File: src/rtl/writeback.sv
// writeback: final stage; picks ALU/load data, writes the register file, services ECALLs.
// Define WB_TRACE_EN to print a retire trace in simulation.
module writeback #(
    parameter int XLEN         = 64,
    parameter int REG_ADDR_W   = 5,
    parameter int RETIRE_CNT_W = 64
) (
    input  logic                    clk,
    input  logic                    reset,
    input  logic                    writeback_enable,
    input  logic                    memory_done,
    input  logic [XLEN-1:0]         pc,
    input  logic [31:0]             instruction,
    input  logic [REG_ADDR_W-1:0]   rd_addr,
    input  logic                    reg_write,
    input  logic                    mem_read,
    input  logic                    is_ecall,
    input  logic [XLEN-1:0]         alu_data,
    input  logic [XLEN-1:0]         loaded_data,
    input  logic                    ecall_ack,
    input  logic [XLEN-1:0]         ecall_result,
    input  logic                    enable_logging,
    output logic                    mem_wb_status,
    output logic                    reg_write_enable,
    output logic [REG_ADDR_W-1:0]   reg_write_addr,
    output logic [XLEN-1:0]         reg_write_data,
    output logic                    ecall_request,
    output logic [XLEN-1:0]         ecall_pc,
    output logic                    writeback_done,
    output logic [XLEN-1:0]         retired_pc,
    output logic [RETIRE_CNT_W-1:0] retired_count
);

    typedef enum logic [1:0] {
        IDLE,
        WRITE,
        ECALL_WAIT
    } state_t;

    state_t state;
    state_t state_next;

    logic                  accept;
    logic                  in_write;
    logic                  in_ecall;
    logic [XLEN-1:0]       pc_q;
    logic [31:0]           instr_q;
    logic [REG_ADDR_W-1:0] rd_q;
    logic                  rw_q;
    logic [XLEN-1:0]       data_q;

    assign in_write      = (state == WRITE);
    assign in_ecall      = (state == ECALL_WAIT);
    assign mem_wb_status = in_ecall;
    assign accept        = memory_done && writeback_enable && !mem_wb_status;

    always_ff @(posedge clk or negedge reset) begin
        if (!reset) begin
            state <= IDLE;
        end else begin
            state <= state_next;
        end
    end

    always_comb begin
        state_next = state;
        unique case (state)
            IDLE, WRITE: begin
                if (accept) begin
                    state_next = is_ecall ? ECALL_WAIT : WRITE;
                end else begin
                    state_next = IDLE;
                end
            end
            ECALL_WAIT: begin
                if (ecall_ack) begin
                    state_next = WRITE;
                end
            end
            default: state_next = IDLE;
        endcase
    end

    // The ECALL result is retired as an ordinary write to x10.
    always_ff @(posedge clk or negedge reset) begin
        if (!reset) begin
            pc_q    <= '0;
            instr_q <= '0;
            rd_q    <= '0;
            rw_q    <= 1'b0;
            data_q  <= '0;
        end else if (accept) begin
            pc_q    <= pc;
            instr_q <= instruction;
            rd_q    <= rd_addr;
            rw_q    <= reg_write;
            data_q  <= mem_read ? loaded_data : alu_data;
        end else if (in_ecall && ecall_ack) begin
            rd_q    <= REG_ADDR_W'(10);
            rw_q    <= 1'b1;
            data_q  <= ecall_result;
        end
    end

    always_ff @(posedge clk or negedge reset) begin
        if (!reset) begin
            retired_count <= '0;
        end else if (in_write) begin
            retired_count <= retired_count + 1'b1;
        end
    end

    assign reg_write_enable = in_write && rw_q && (rd_q != '0);
    assign reg_write_addr   = in_write ? rd_q : '0;
    assign reg_write_data   = in_write ? data_q : '0;
    assign writeback_done   = in_write;
    assign retired_pc       = in_write ? pc_q : '0;
    assign ecall_request    = in_ecall;
    assign ecall_pc         = in_ecall ? pc_q : '0;

`ifdef WB_TRACE_EN
    logic ecall_seen;

    always @(posedge clk) begin
        if (writeback_done && enable_logging) begin
            $display("%0t wb pc=%h insn=%h rd=%0d data=%h we=%0b",
                     $time, retired_pc, instr_q, rd_q, data_q,
                     reg_write_enable);
        end
        if (in_ecall && !ecall_seen && enable_logging) begin
            $display("%0t ecall pc=%h insn=%h", $time, pc_q, instr_q);
        end
        ecall_seen <= in_ecall;
    end
`else
    logic unused_trace;
    assign unused_trace = ^{enable_logging, instr_q};
`endif

endmodule

File: config.mk
export PLATFORM = ihp-sg13g2
export DESIGN_NAME = writeback
export DESIGN_NICKNAME = d
export VERILOG_FILES = /design/src/rtl/writeback.sv
export SDC_FILE = /design/constraint.sdc
export NUM_CORES = 1
export LEC_CHECK = 0
export CAP_MARGIN = 20
export CORE_ASPECT_RATIO = 1.4
export CORE_MARGIN = 20
export CORE_UTILIZATION = 57
export CTS_CLUSTER_DIAMETER = 60
export DETAILED_ROUTE_END_ITERATION = 6
export DONT_BUFFER_PORTS = 1
export GPL_TIMING_DRIVEN = 0
export PLACE_DENSITY = 0.79
export SLEW_MARGIN = 20
export SYNTH_ARGS = -nofsm -noshare
export SYNTH_HDL_FRONTEND = slang
export SYNTH_SLANG_ARGS = --single-unit
File: constraint.sdc
create_clock -name clk -period 1.3 [get_ports clk]
set_input_delay 0.195 -clock clk [delete_from_list [all_inputs] [get_ports clk]]
set_output_delay 0.195 -clock clk [all_outputs]
set_load 0.02 [all_outputs]
## Word level (Yosys, flattened, before mapping)

Cells that the tools add are included.

- Eq/ne operators: 3
- Reduce and logical (&&, ||, !) cells: 10
- Add/subtract/negate cells: 1
- Multiplexer cells: 15

Operators with widths:

| kind | count |
|---|---|
| $mux 64 | 6 |
| $add 64x1->64 const B | 1 |
| $mux 5 | 3 |
| $mux 2 | 3 |
| $logic_and 1x1->1 | 5 |
| $reduce_bool 5->1 | 1 |
| $pmux 2 s2 | 1 |
| $eq 2x1->1 const B | 1 |
| $eq 2x2->1 const B | 1 |
| $logic_not 2->1 | 1 |
| $mux 1 | 2 |
| $ne 2x2->1 const B | 1 |
| $reduce_bool 2->1 | 1 |
| $reduce_or 2->1 | 1 |
| $logic_not 1->1 | 1 |

- Bits in registers: 200
- Input bits: 302
- Output and inout port bits: 265
- Word-level logic and storage cells: 35

## Logic depth before layout (Yosys ltp)

Gate-level depths: netlist (run 1).

- Depth in word-level cells: 5
- Gate-level depth with buffers: 9
- Gate-level depth less buffers: 6

## Least setup slack after synthesis (run 1)

OpenSTA, ideal clock, no wires.

- Path type: register to register
- Start: register retired_count[28]
- End: register retired_count[57]
- Path slack: -0.074 ns
- Clock period less this slack: 1.374 ns
- Cell stages (with the launch flop): 7
- Path buffers: 1
- Required time: 1.174 ns
- Setup time: 0.126 ns
- Arrival time: 1.248 ns
- Cell sequence: dfrbpq_1 -> nand4_1 -> nor4_2 -> nand4_1 -> buf_4 -> nor4_2 -> xor2_1

- Cells in the longest elaborated chain, start to end: 1

Ends and longest elaborated chain:

| element | line | RTL |
|---|---|---|
| from (decl) | 31 | `output logic [RETIRE_CNT_W-1:0] retired_count` |
| from (signal assigned) | 109 | `retired_count <= retired_count + 1'b1;` |
| $add 64x1->64 | 109 |  |

No other way between the ends.
A chain may end at the register's enable or synchronous reset.

## Worst setup path after layout (run 1)

- Start: register retired_count[48]
- End: register retired_count[60]

The elaborated chain is that of the path after synthesis.

==> results.py, run 1 <==
metrics = {
    "floorplanning": {
        "die_area_um2": 49800,
        "fp.coreArea_um2": 32600,
        "fp-row-count": 56,
        "io_pins": 567,
        "start_util_pct": 58.4,
        "die_w_um": 194,
        "tap_cells": 0,
        "chipHeight_um": 256,
    },
    "clocking": {
        "cts_buffers": 49,
        "cts_htree_levels": 5,
        "clockBufferDepth": 3,
        "cts_tree": "built",
        "clkTransAtPathRegs_ns": 0.04,
        "insertion_delay_ns": 0.38,
        "cts_num_sinks": 200,
        "cts-root-buf": "buf_8",
    },
    "drt": {
        "ant_nets": 0,
        "routed_wl_um": 75500,
        "num_vias": 11500,
        "drc": 0,
        "drtIter0Drc": 1298,
        "viasPerCell": 7.58,
        "wl_per_cell_um": 49.8,
        "first_pass_iters": 5,
    },
    "run": {
        "max-cap-violations": 0,
    },
    "pwr": {
        "power_density_nw_per_um2": 655,
        "ir_worst_vdd_mv": 16.0,
        "power_leakage_uw": 0.618,
    },
    "placement": {
        "placedCellCount": 1211,
        "gp_congestion": 0.705,
        "dp_hpwl_um": 40900,
        "port_buffers": 0,
    },
    "setup_path": {
        "cp_data_required_time_ns": 1.53,
        "cp_slowest_cell": "dfrbpq_1",
        "arrival_ns": 2.00,
        "critPathTopFamily": "simple AND/OR/NAND/NOR gates",
        "cp-end-kind": "flip-flop",
        "startpoint_type": "flip-flop",
        "cpPeakStageDelay_ns": 0.32,
        "critPathMaxFanout": 8,
        "path_cells": "nand3_1, nor2_1, nand4_1, buf_1, buf_8, buf_16, nor4_2, xnor2_1",
        "path_class": "reg2reg",
        "worstPathBufferInverterCount": 3,
    },
    "sta": {
        "tightest_slew_ns": 0.416,
        "fmax_mhz": 565,
        "slew_headroom_pct": 83.4,
        "fin_crit_ns": 1.77,
        "hold_viol_final": 20,
        "drv_fanout": 1,
        "finalMaxSlewViolations": 0,
        "whs_ns": -0.0609,
        "setup_viol": 385,
        "finalCritPeriodShare_pct": 136,
        "tns_ns": -79.36,
        "grt_setup_unrepaired": "true",
        "clock_skew_ns": 0.0118,
        "fin_ws_ns": -0.469,
    },
    "cells_and_area": {
        "nets": 1809,
        "regArea_um2": 9860,
        "diodes": 0,
        "drive_gt1_share_pct": 35.6,
        "multi_input_area_um2": 9100,
        "syn2layout_area_growth_pct": 57.3,
        "fillCellCount": 670,
        "fin_cells": 1516,
    },
    "hold_path": {
        "holdCritPathClass": "in2async",
    },
    "outcome": {
        "outcome": "finished with violations",
        "violations": "hold timing, fanout limit, setup timing",
    },
    "synth": {
        "synthTopCellsByCount": "and2_1 (203), dfrbpq_1 (200), nand2_1 (148)",
        "synth_top_area_share_pct": 51.5,
        "synth-warning-count": 1,
        "synth_largest_area_cell": "dfrbpq_1",
        "synth.most_common_cell": "and2_1",
        "ys_seq_elements": 200,
        "synthesis.area_um2": 19000,
        "synthCells": 1147,
        "synth_area_per_cell_um2": 16.6,
        "yosys-top-cells-area": "dfrbpq_1 (51%), and2_1 (9.7%), o21ai_1 (6.1%)",
        "ys_seq_area_share_pct": 51.5,
        "synth_nets": 1449,
        "ys.flop_type": "dfrbpq_1",
        "synth_cell_types": 30,
    },
    "grt": {
        "grtUsageTotal_pct": 15.9,
        "grt_pass1_vias": 9883,
        "grt_max_degree": 198,
        "gr-total-overflow": 0,
        "grt_pass1_wl_um": 87200,
        "antenna_found_initial": 0,
    },
}
==> cell usage in the layout (no fill, tap or decap), drive strengths merged <==
cell         count
and3             6
nand3b           1
dfrbpq         200
a21o             1
nand4           13
xnor2           35
nor2            11
and2           203
o21ai          129
or2              1
nor3            19
dlygate4sd3    115
nor4            14
or4              1
inv             33
and4             4
nand2          149
xor2            29
nand2b           2
mux2            64
a22oi            6
nor2b           65
a21oi           66
nand3           16
buf            333
==> routing by layer <==
metal	wire (µm)	up-vias	global-route usage [%]
Metal5	190	-	0
Metal4	9170	31	1.87
Metal3	31000	1056	23.9
Metal2	35100	5710	40.1
Metal1	-	4695	-
==> final timing paths <==
check	from	to	slack, ns	cells after the start
setup reg to reg	retired_count[48]$_DFFE_PN0P_	retired_count[60]$_DFFE_PN0P_	-0.47	8
setup / recovery	retired_count[48]$_DFFE_PN0P_	retired_count[60]$_DFFE_PN0P_	-0.47	8
hold / removal	reset	retired_count[16]$_DFFE_PN0P_	-0.06	0
min in group clk	ecall_result[12]	data_q[12]$_DFFE_PN0P_	0.02	2
hold reg to reg	data_q[16]$_DFFE_PN0P_	data_q[16]$_DFFE_PN0P_	0.28	2
max in group asynchronous	reset	retired_count[56]$_DFFE_PN0P_	0.86	1
==> registers in the layout, summed over array words and instances (netlist names) <==
signal / cells
data_q: 64
pc_q: 64
retired_count: 64
rd_q: 5
state: 2
rw_q: 1
==> report_power, final <==
| group | internal (µW) | switching, µW |
|---|---|---|
| registers | 9460 | 599 |
| clock network | 3710 | 2270 |
| logic | 2060 | 1500 |
==> metrics by stage <==
stage          power (µW)  area (µm²)  hold WS, ns  utilization [%]  worst slack, ns
6_report            19600       30000      -0.0609             91.8           -0.469
3_3_place_gp        11500       19100        0.270             58.4           -0.372
3_5_place_dp        11600       19500        0.275             59.9           -0.886
5_1_grt             20000       30000      -0.0396             91.8           -0.505
2_1_floorplan       11100       19100        0.261                -         -0.00659
4_1_cts             18100       26300     0.000748             80.6           -0.277
==> worst register-to-register path, stage by stage, from the launching register on <==
cell and delay [ns]:
dfrbpq_1 0.32, nand3_1 0.30, nor2_1 0.13, nand4_1 0.24, buf_1 0.16, buf_8 0.09
buf_16 0.08, nor4_2 0.15, xnor2_1 0.15
==> kinds of logic (layout without fill, tap and decap cells) <==
| family | count (synthesis) | count (layout) | synth area share, % |
|---|---|---|---|
| AO/OA/AOI/OAI | 202 | 202 | 9.70 |
| AND/OR/NAND/NOR | 505 | 505 | 23.5 |
| XOR/XNOR | 64 | 64 | 4.88 |
| flip-flops | 200 | 200 | 51.5 |
| multiplexers | 64 | 64 | 6.10 |
| buffers and inverters | 112 | 481 | 4.39 |
==> cell type report <==
cell class | count | area share (%)
Timing Repair Buffer | 319 | 23.7
Clock buffer | 52 | 5.09
Clock inverter | 8 | 0.145
Multi-Input combinational cell | 835 | 30.4
Sequential cell | 200 | 32.9
Inverter | 25 | 0.460
Buffer | 77 | 7.33
==> repair_timing <==
| item | CTS | global route |
|---|---|---|
| setup buffers | 48 | 87 |
| resized for setup | 491 | 309 |
| endpoints found under the setup margin | 387 | 384 |
| pin swaps | 56 | 92 |
| hold buffers | 114 | 2 |
| hold endpoints to repair | 114 | 2 |
Note: power is estimated with default switching activity, not from simulation.
==> run 2: changes to the inputs <==
==> constraint.sdc (replaced) <==
create_clock -name clk -period 1.3 [get_ports clk]
set_input_delay 0 -clock clk [delete_from_list [all_inputs] [get_ports clk]]
set_output_delay 0 -clock clk [all_outputs]
set_load 0.02 [all_outputs]
==> run 2 against run 1 <==
Against the previous run: the flow now stops in 5_1_grt; synthesized area did not move; synthesized cell count did not move.
==> results.py, run 2 <==
metrics = {
    "outcome": {
        "outcome": "did not finish",
        "stop_stage": "5_1_grt",
        "error": "[ERROR DPL-0038] Utilization greater than 100%, impossible to legalize",
    },
    "clocking": {
        "cts_htree_levels": 5,
        "cts_buffers": 49,
        "cts_num_sinks": 200,
        "cts-root-buf": "buf_8",
        "clockBufferDepth": 3,
    },
    "floorplanning": {
        "io_pins": 567,
        "chipHeight_um": 256,
        "die_w_um": 194,
        "fp-row-count": 56,
        "start_util_pct": 58.4,
    },
    "synth": {
        "ys_seq_area_share_pct": 51.5,
        "yosys-top-cells-area": "dfrbpq_1 (51%), and2_1 (9.7%), o21ai_1 (6.1%)",
        "synthesis.area_um2": 19000,
        "synthTopCellsByCount": "and2_1 (203), dfrbpq_1 (200), nand2_1 (148)",
        "ys_seq_elements": 200,
        "synth.most_common_cell": "and2_1",
        "synth_largest_area_cell": "dfrbpq_1",
        "synth-warning-count": 1,
        "synthCells": 1147,
        "synth_top_area_share_pct": 51.5,
        "synth_area_per_cell_um2": 16.6,
        "ys.flop_type": "dfrbpq_1",
        "synth_nets": 1449,
        "synth_cell_types": 30,
    },
    "placement": {
        "placed_area_um2": 19500,
        "dp_slack_ns": -0.886,
        "dp_hpwl_um": 40900,
        "gp_congestion": 0.705,
        "port_buffers": 0,
    },
    "grt": {
        "grt_max_degree": 201,
    },
    "sta": {
        "grt-worst-endpoint": "retired_count[58]$_DFFE_PN0P_/D",
        "worst_endpoint_kind": "sequential cell input",
    },
}
run 2: logic make-up after synthesis:
group / synth area share (%)
xor+xnor: 4.88
compound gates: 9.70
mux: 6.10
buf+inv: 4.39
flops: 51.5
simple gates: 23.5
run 2: per-stage QoR:
| step | setup TNS (ns) | instances | util (%) |
|---|---|---|---|
| 2_1_floorplan | -0.0165 | 1147 | - |
| 3_3_place_gp | -46.03 | 1147 | 58.4 |
| 3_5_place_dp | -134.13 | 1211 | 59.9 |
| 4_1_cts | -21.44 | 1600 | 91.0 |
run 2: timing repair:
item | in CTS
setup endpoints to repair | 361
resized for setup | 533
hold buffers | 267
hold endpoints to repair | 304
setup buffers | 68
pin swaps | 72
==> run 3: changes to the inputs <==
--- a/config.mk
+++ b/config.mk
@@ -6,14 +6,12 @@
 export NUM_CORES = 1
 export LEC_CHECK = 0
 export CAP_MARGIN = 20
-export CORE_ASPECT_RATIO = 1.4
 export CORE_MARGIN = 20
-export CORE_UTILIZATION = 57
-export CTS_CLUSTER_DIAMETER = 60
+export CORE_UTILIZATION = 40
 export DETAILED_ROUTE_END_ITERATION = 6
 export DONT_BUFFER_PORTS = 1
 export GPL_TIMING_DRIVEN = 0
-export PLACE_DENSITY = 0.79
+export PLACE_DENSITY_LB_ADDON = 0.15
 export SLEW_MARGIN = 20
 export SYNTH_ARGS = -nofsm -noshare
 export SYNTH_HDL_FRONTEND = slang
==> constraint.sdc (replaced) <==
create_clock -name clk -period 1.7 [get_ports clk]
set_input_delay 0 -clock clk [delete_from_list [all_inputs] [get_ports clk]]
set_output_delay 0 -clock clk [all_outputs]
set_load 0.02 [all_outputs]
==> run 3 against run 2 <==
Against the previous run: the flow now finishes, with violations (hold timing, fanout limit).
==> results.py, run 3 (synthesized netlist as in run 1, its figures left out) <==
metrics = {
    "floorplanning": {
        "fp.coreArea_um2": 47000,
        "chipHeight_um": 258,
        "io_pins": 567,
        "fp-row-count": 57,
        "die_w_um": 258,
        "start_util_pct": 40.5,
        "tap_cells": 0,
        "die_area_um2": 66600,
    },
    "setup_path": {
        "path_class": "reg2reg",
        "cp-end-kind": "flip-flop",
        "critPathMaxFanout": 8,
        "arrival_ns": 1.84,
        "cp_data_required_time_ns": 1.96,
        "startpoint_type": "flip-flop",
    },
    "drt": {
        "routed_wl_um": 63400,
        "num_vias": 10200,
        "first_pass_iters": 5,
        "viasPerCell": 6.58,
        "drtIter0Drc": 740,
        "drc": 0,
        "wl_per_cell_um": 40.7,
        "ant_nets": 0,
    },
    "pwr": {
        "power_density_nw_per_um2": 529,
        "power_leakage_uw": 1.56,
        "ir_worst_vdd_mv": 6.05,
    },
    "clocking": {
        "clockBufferDepth": 3,
        "cts_htree_levels": 5,
        "cts_tree": "built",
        "clkTransAtPathRegs_ns": 0.03,
        "insertion_delay_ns": 0.38,
        "cts_num_sinks": 200,
        "cts-root-buf": "buf_8",
        "cts_buffers": 49,
    },
    "cells_and_area": {
        "multi_input_area_um2": 8540,
        "final_cell_mix": "dlygate4sd3_1 (264), dfrbpq_1 (190), and2_1 (159)",
        "syn2layout_area_growth_pct": 36.7,
        "final_common_cell": "dlygate4sd3_1",
        "utilization_pct": 55.4,
        "regArea_um2": 9820,
        "diodes": 0,
        "drive_gt1_share_pct": 11.2,
        "fin_cells": 1557,
        "fillCellCount": 2335,
        "nets": 1853,
        "biggestRegsByFlops": "data_q (64), pc_q (64), retired_count (64)",
    },
    "grt": {
        "grt_max_degree": 201,
        "antenna_found_initial": 0,
        "gr-total-overflow": 0,
        "grt_pass1_vias": 10300,
        "grtUsageTotal_pct": 11.8,
        "grt_pass1_wl_um": 86200,
    },
    "sta": {
        "fin_crit_ns": 1.58,
        "whs_ns": -0.218,
        "hold_viol_final": 163,
        "grt_setup_unrepaired": "true",
        "setup_viol": 0,
        "tightest_slew_ns": 0.288,
        "finalCritPeriodShare_pct": 93.1,
        "slew_headroom_pct": 88.5,
        "drv_fanout": 2,
        "clock_skew_ns": 0.0184,
        "finalMaxSlewViolations": 0,
        "fmax_mhz": 632,
    },
    "outcome": {
        "violations": "hold timing, fanout limit",
        "outcome": "finished with violations",
    },
    "hold_path": {
        "holdCritPathClass": "in2async",
    },
    "placement": {
        "placedCellCount": 1218,
        "gp_congestion": 0.675,
        "dp_hpwl_um": 44900,
        "port_buffers": 0,
    },
    "run": {
        "max-cap-violations": 0,
    },
}
run 3: final cells by class:
cell class	instances	share of cell area, %
flip-flops and latches	200	37.7
multi-input cells	835	32.8
repair buffers	353	20.0
clock buffers	49	5.78
plain buffers	87	2.94
inverters	25	0.530
clock inverters	8	0.167
run 3: worst max-delay path, stage by stage, from the launching register on:
cell      delay, ns
dfrbpq_1       0.29
nand4_1        0.20
nor4_2         0.21
nand4_1        0.19
buf_1          0.11
buf_4          0.08
buf_2          0.13
nor4_2         0.15
xor2_1         0.12
run 3: final timing paths:
check                                               from                            end  slack [ns]  cells after the start
max in group asynchronous                          reset  retired_count[31]$_DFFE_PN0P_        1.29                      2
setup reg to reg           retired_count[28]$_DFFE_PN0P_  retired_count[59]$_DFFE_PN0P_        0.12                      8
setup / recovery           retired_count[28]$_DFFE_PN0P_  retired_count[59]$_DFFE_PN0P_        0.12                      8
min in group clk                         loaded_data[50]         data_q[50]$_DFFE_PN0P_       -0.04                      4
hold / removal                                     reset           pc_q[51]$_DFFE_PN0P_       -0.22                      0
hold reg to reg                   data_q[11]$_DFFE_PN0P_         data_q[11]$_DFFE_PN0P_        0.28                      2
run 3: repair_timing:
action | in CTS | in global routing
setup endpoints to repair | 293 | 215
setup buffers | 8 | 2
pin swaps | 3 | 3
hold buffers | 258 | 7
endpoints found under the hold margin | 206 | 40
resized for setup | 97 | 41
run 3: layer usage:
metal,vias up,track usage (%),wire [µm]
Metal1,4768,-,-
Metal2,4993,28.2,30500
Metal3,475,19.1,29000
Metal4,12,0.767,3720
Metal5,-,0,140
run 3: power breakdown:
| part | total, µW | switching [µW] | internal, µW |
|---|---|---|---|
| Sequential | 7590 | 354 | 7240 |
| Combinational | 1860 | 911 | 946 |
| Clock | 4310 | 1500 | 2810 |
run 3: per-stage QoR:
| stage | power [µW] | setup WS [ns] | area [µm²] | hold WS (ns) | setup TNS (ns) |
|---|---|---|---|---|---|
| floorplan | 8470 | 0.326 | 19000 | 0.0970 | 0 |
| global placement | 8840 | -0.00842 | 19000 | 0.114 | -0.0462 |
| detailed placement | 8920 | -0.568 | 19600 | 0.116 | -49.11 |
| CTS | 13700 | 0.000227 | 25600 | -0.239 | 0 |
| global route | 14200 | -0.0142 | 26000 | -0.0187 | -0.0266 |
| finish | 13800 | 0.118 | 26000 | -0.218 | 0 |
